==> src/rtl/wavetable_note_stepper.sv <==
// Steps a wavetable phase on rising edges of the note clock picked by the pressed keys.
// Note changes and note-off are deferred to the wavetable cycle boundary so the output stays click-free.
module wavetable_note_stepper #(
  parameter int unsigned NUM_NOTES = 15,
  parameter int unsigned ADDR_W    = 8
) (
  input  logic                 CLK,
  input  logic                 reset,
  input  logic                 enable,
  input  logic [NUM_NOTES-1:0] CLOCK_ARRAY,
  input  logic [NUM_NOTES-1:0] keys,
  output logic [ADDR_W-1:0]    sample_addr,
  output logic                 sample_valid,
  output logic [3:0]           note_idx,
  output logic                 playing
);

  typedef enum logic [1:0] {
    ST_IDLE    = 2'd0,
    ST_PLAY    = 2'd1,
    ST_RELEASE = 2'd2
  } state_e;

  state_e state_q, state_d;

  logic [NUM_NOTES-1:0] ca_s1_q, ca_s2_q, ca_prev_q;
  logic [NUM_NOTES-1:0] key_s1_q, key_s2_q;

  logic [ADDR_W-1:0] phase_q, phase_d;
  logic [ADDR_W-1:0] addr_q, addr_d;
  logic              valid_q, valid_d;
  logic [3:0]        note_q, note_d;
  logic [3:0]        pend_q, pend_d;

  logic [NUM_NOTES-1:0] tick;
  logic                 any_key;
  logic [3:0]           sel;
  logic                 tick_ev;
  logic                 boundary;

  // Every bit is synchronised all the time, so reselecting a note never sees a stale edge.
  always_ff @(posedge CLK) begin
    if (reset) begin
      ca_s1_q   <= '0;
      ca_s2_q   <= '0;
      ca_prev_q <= '0;
      key_s1_q  <= '0;
      key_s2_q  <= '0;
    end else begin
      ca_s1_q   <= CLOCK_ARRAY;
      ca_s2_q   <= ca_s1_q;
      ca_prev_q <= ca_s2_q;
      key_s1_q  <= keys;
      key_s2_q  <= key_s1_q;
    end
  end

  assign tick    = ca_s2_q & ~ca_prev_q;
  assign any_key = |key_s2_q;

  always_comb begin
    sel = '0;
    for (int unsigned i = 0; i < NUM_NOTES; i++) begin
      if (key_s2_q[NUM_NOTES-1-i]) sel = 4'(NUM_NOTES-1-i);
    end
  end

  assign tick_ev  = enable & tick[note_q];
  assign boundary = tick_ev & (phase_q == '1);

  always_ff @(posedge CLK) begin
    if (reset) begin
      state_q <= ST_IDLE;
      phase_q <= '0;
      addr_q  <= '0;
      valid_q <= 1'b0;
      note_q  <= '0;
      pend_q  <= '0;
    end else begin
      state_q <= state_d;
      phase_q <= phase_d;
      addr_q  <= addr_d;
      valid_q <= valid_d;
      note_q  <= note_d;
      pend_q  <= pend_d;
    end
  end

  always_comb begin
    state_d = state_q;
    phase_d = phase_q;
    addr_d  = addr_q;
    valid_d = 1'b0;
    note_d  = note_q;
    pend_d  = pend_q;

    if (enable) begin
      if (state_q != ST_IDLE && tick_ev) begin
        addr_d  = phase_q;
        phase_d = phase_q + 1'b1;
        valid_d = 1'b1;
      end

      case (state_q)
        ST_IDLE: begin
          phase_d = '0;
          if (any_key) begin
            note_d  = sel;
            pend_d  = sel;
            state_d = ST_PLAY;
          end
        end
        ST_PLAY: begin
          if (any_key) pend_d = sel;
          if (!any_key) begin
            state_d = boundary ? ST_IDLE : ST_RELEASE;
          end else if (boundary) begin
            // A key change landing on the boundary itself bypasses the pending register.
            note_d = (sel == pend_q) ? pend_q : sel;
          end
        end
        ST_RELEASE: begin
          if (any_key) begin
            pend_d  = sel;
            state_d = ST_PLAY;
            if (boundary) note_d = sel;
          end else if (boundary) begin
            state_d = ST_IDLE;
          end
        end
        default: state_d = ST_IDLE;
      endcase
    end
  end

  assign sample_addr  = addr_q;
  assign sample_valid = valid_q;
  assign note_idx     = note_q;
  assign playing      = (state_q != ST_IDLE);

endmodule

==> config.mk <==
export PLATFORM = asap7
export DESIGN_NAME = wavetable_note_stepper
export DESIGN_NICKNAME = d
export VERILOG_FILES = /design/src/rtl/wavetable_note_stepper.sv
export SDC_FILE = /design/constraint.sdc
export NUM_CORES = 1
export LEC_CHECK = 0
export ABC_AREA = 1
export BUFFER_PORTS_ARGS = -buffer_cell BUFx2_ASAP7_75t_R
export CAP_MARGIN = 10
export CORE_MARGIN = 2
export CORE_UTILIZATION = 63
export CORNER = TC
export DETAILED_ROUTE_END_ITERATION = 8
export PLACE_DENSITY = 0.86
export SETUP_SLACK_MARGIN = 20.0
export SLEW_MARGIN = 20
export SYNTH_ARGS = -nofsm -noshare
export SYNTH_HDL_FRONTEND = slang
export SYNTH_SLANG_ARGS = --single-unit
==> constraint.sdc <==
# times in ps, capacitances in fF
create_clock -name CLK -period 640 [get_ports CLK]
set_input_delay 64 -clock CLK [delete_from_list [all_inputs] [get_ports CLK]]
set_output_delay 64 -clock CLK [all_outputs]
set_load 1 [all_outputs]
==> impl_metrics.json <==
{
  "wire_length_of_the_first_global_routing_pass_um": 1370,
  "required_ps": 693,
  "synth_cell_type_count": 27,
  "die_width_um": 13.6,
  "cap_violations": 0,
  "clkSinkCount": 98,
  "fill_cells": 397,
  "ys.flop_type": "DFFHQNx1",
  "netlist_instances": 411,
  "fmax_mhz": 2650,
  "yosys-top-cells-area": "DFFHQNx1 50%, NOR2x1 9.3%, AOI21x1 6.7%",
  "grt_most_used_layer": "M3",
  "clock_tree.buffer_depth": 2,
  "post_synth_instance_area_um2": 57.6,
  "syn_nets": 444,
  "final.min_clock_period_ps": 378,
  "critical_path.max_fanout": 13,
  "global_route.overflow_total": 0,
  "clk_latency_ps": 70,
  "m4_usage": 0.0300,
  "design.core.area_um2": 87.2,
  "outcome": "complete, no violations",
  "post_route_cells_drive_above_1_share": 0.305,
  "initial_utilization": 0.661,
  "m3RoutedLength_um": 410,
  "post-cts-setup-buffers": 0,
  "register_bit_total_from_synthesis": 98,
  "portBuffers": 46,
  "die_h_um": 13.6,
  "post_drt_wl_per_cell_um": 1.50,
  "clock_skew_ps": 7.59,
  "setup_repair_after_global_routing_missed_its_margin": "false",
  "post-route-drc-count": 0,
  "global_placement_routability_congestion": 0.560,
  "ff2ff_path_depth": 11,
  "arrival_ps": 431,
  "regToRegSetupSlack_ps": 262,
  "r2r-start": "note_idx[0]",
  "syn-mean-instance-area_um2": 0.140,
  "route.vias.total": 3189,
  "antenna_cells": 0,
  "gr-usage-m2": 0.113,
  "route.layer.m2.wl_um": 312,
  "startpoint": "note_idx[0]",
  "die_area_um2": 184,
  "worstMarginPinSlew_ps": 231,
  "dpl.hpwl_um": 627,
  "clock_tree.htree_level_count": 3,
  "synth.yosys.seq_area_share": 0.496,
  "synth_top_cell_by_area": "DFFHQNx1",
  "ioPinCount": 47,
  "power_per_cell_area_nw_per_um2": 5660,
  "timing.final.setup_violations": 0,
  "ctsHoldBuffers": 0,
  "routed_wire_length_um": 821,
  "fp-row-count": 34,
  "timing_worst_setup_path_type": "flip-flop to flip-flop",
  "yosysMostFrequentCell": "DFFHQNx1",
  "hold_class": "input pin to flip-flop",
  "post-route-period-util": 0.591,
  "slew_viol_final": 0,
  "synth_largest_type_area_fraction": 0.496,
  "route.detailed.vias_per_inst": 5.83,
  "finish.net_count": 507,
  "drt_first_pass_iters": 2,
  "slew_headroom": 0.280,
  "synthesis.yosys.warnings": 1,
  "final.setup.tns_ps": 0,
  "clock_tree_from_tritoncts": "done",
  "drt_first_iter_violations": 97,
  "netlist_top_cells_count": "98 x DFFHQNx1, 61 x NOR2x1, 50 x INVx1",
  "grt_util_all_layers": 0.0568,
  "synthToLayoutAreaGrowth_pct": 13.5,
  "fin_total_pwr_mw": 0.371,
  "detail-route-antenna-nets": 0,
  "async_s_r_ff_share_synth": 0,
  "register_area_um2": 28.6,
  "timing.critical_path.to_type": "flip-flop",
  "crit_path_start_kind": "flip-flop",
  "post_cts_resized": 0,
  "grt_start_max_net_pins": 60,
  "clk_root_buffer_cell": "BUFx2",
  "timing.rr.end": "phase_q[4]",
  "cts_made_buffers": 9,
  "endpoint": "phase_q[4]",
  "m4RoutedLength_um": 65,
  "number_of_global_route_vias_before_repair": 3087,
  "leakage_nw": 54.1,
  "area_of_the_multi_input_gates_um2": 24.6,
  "globalRoutem3Util": 0.114,
  "clk_transition_reported_paths_ps": 50,
  "ir_worst_vdd_mv": 1.98,
  "timing.final.hold_violations": 0
}
==> cell families after synthesis <==
| group | after synthesis | synth area share |
|---|---|---|
| compound gates | 74 | 0.143 |
| simple gates | 164 | 0.278 |
| buf+inv | 73 | 0.0774 |
| flops | 98 | 0.496 |
| xor+xnor | 2 | 0.00556 |
==> metal layers <==
metal  vias up  share of wire
M5           0          0.040
M7           -              0
M4          32          0.079
M1        1394              -
M2        1649           0.38
M6           0              0
M3         114           0.50
==> layout by cell type (no fill, tap or decap), drive strengths merged, types with 13 or more instances in the layout <==
master / synthesis / final
AND3: 13 / 13
DFFHQN: 98 / 98
NAND2: 29 / 29
NOR2: 65 / 65
INV: 56 / 58
OAI21: 24 / 24
AOI21: 33 / 33
AND2: 38 / 38
BUF: 17 / 82
NAND3: 14 / 14
==> critical path, stage by stage, from the launching register on <==
cell	delay [ps]
DFFHQNx1	107
INVx8	30
NOR2x1	19
AOI21x1	15
NAND2x1	22
AOI21x1	14
NAND2x1	27
NAND2x2	17
OA21x2	39
INVx1	37
NAND2x1	17
AOI21x1	14
==> metrics by stage <==
stage	util	area, um2	instances	hold WS [ps]	setup slack, ps
finish	0.750	65.4	547	4.76	262
global route	0.750	65.4	547	0.0381	246
CTS	0.732	63.9	526	1.43	263
detailed placement	0.703	61.3	510	49.1	274
global placement	0.703	61.3	510	48.9	282
floorplan	-	57.6	411	48.8	344
==> flip-flops by register name, indices dropped and copies added, names as in the netlist <==
register	cells
state_q	2
sample_valid	1
sample_addr	8
ca_prev_q	15
key_s2_q	15
ca_s2_q	15
note_idx	4
key_s1_q	15
ca_s1_q	15
phase_q	8
==> worst min path at each step <==
stage	start	end	slack, ps	depth (start not counted)
6_report	CLOCK_ARRAY[4]	ca_s1_q[4]	5	2
5_1_grt	CLOCK_ARRAY[10]	ca_s1_q[10]	0.04	2
4_1_cts	CLOCK_ARRAY[1]	ca_s1_q[1]	1	2
3_5_place_dp	key_s1_q[4]	key_s2_q[4]	49	1
3_3_place_gp	ca_s1_q[9]	ca_s2_q[9]	49	1
2_1_floorplan	key_s1_q[0]	key_s2_q[0]	49	1
==> cell type report <==
type,count,share of cell area
clock inverters,3,0.00824
multi-input cells,240,0.376
repair buffers,69,0.0773
well taps,68,0.0303
inverters,56,0.0401
clock buffers,13,0.0312
flip-flops and latches,98,0.437
==> where the power goes <==
group / total [mW] / internal, mW / switching (mW)
clock: 0.129 / 0.0655 / 0.0636
sequential: 0.194 / 0.187 / 0.00711
combinational: 0.0474 / 0.0212 / 0.0261
total: 0.371 / 0.274 / 0.0968
No activity file was read; power rests on OpenSTA's default activity.
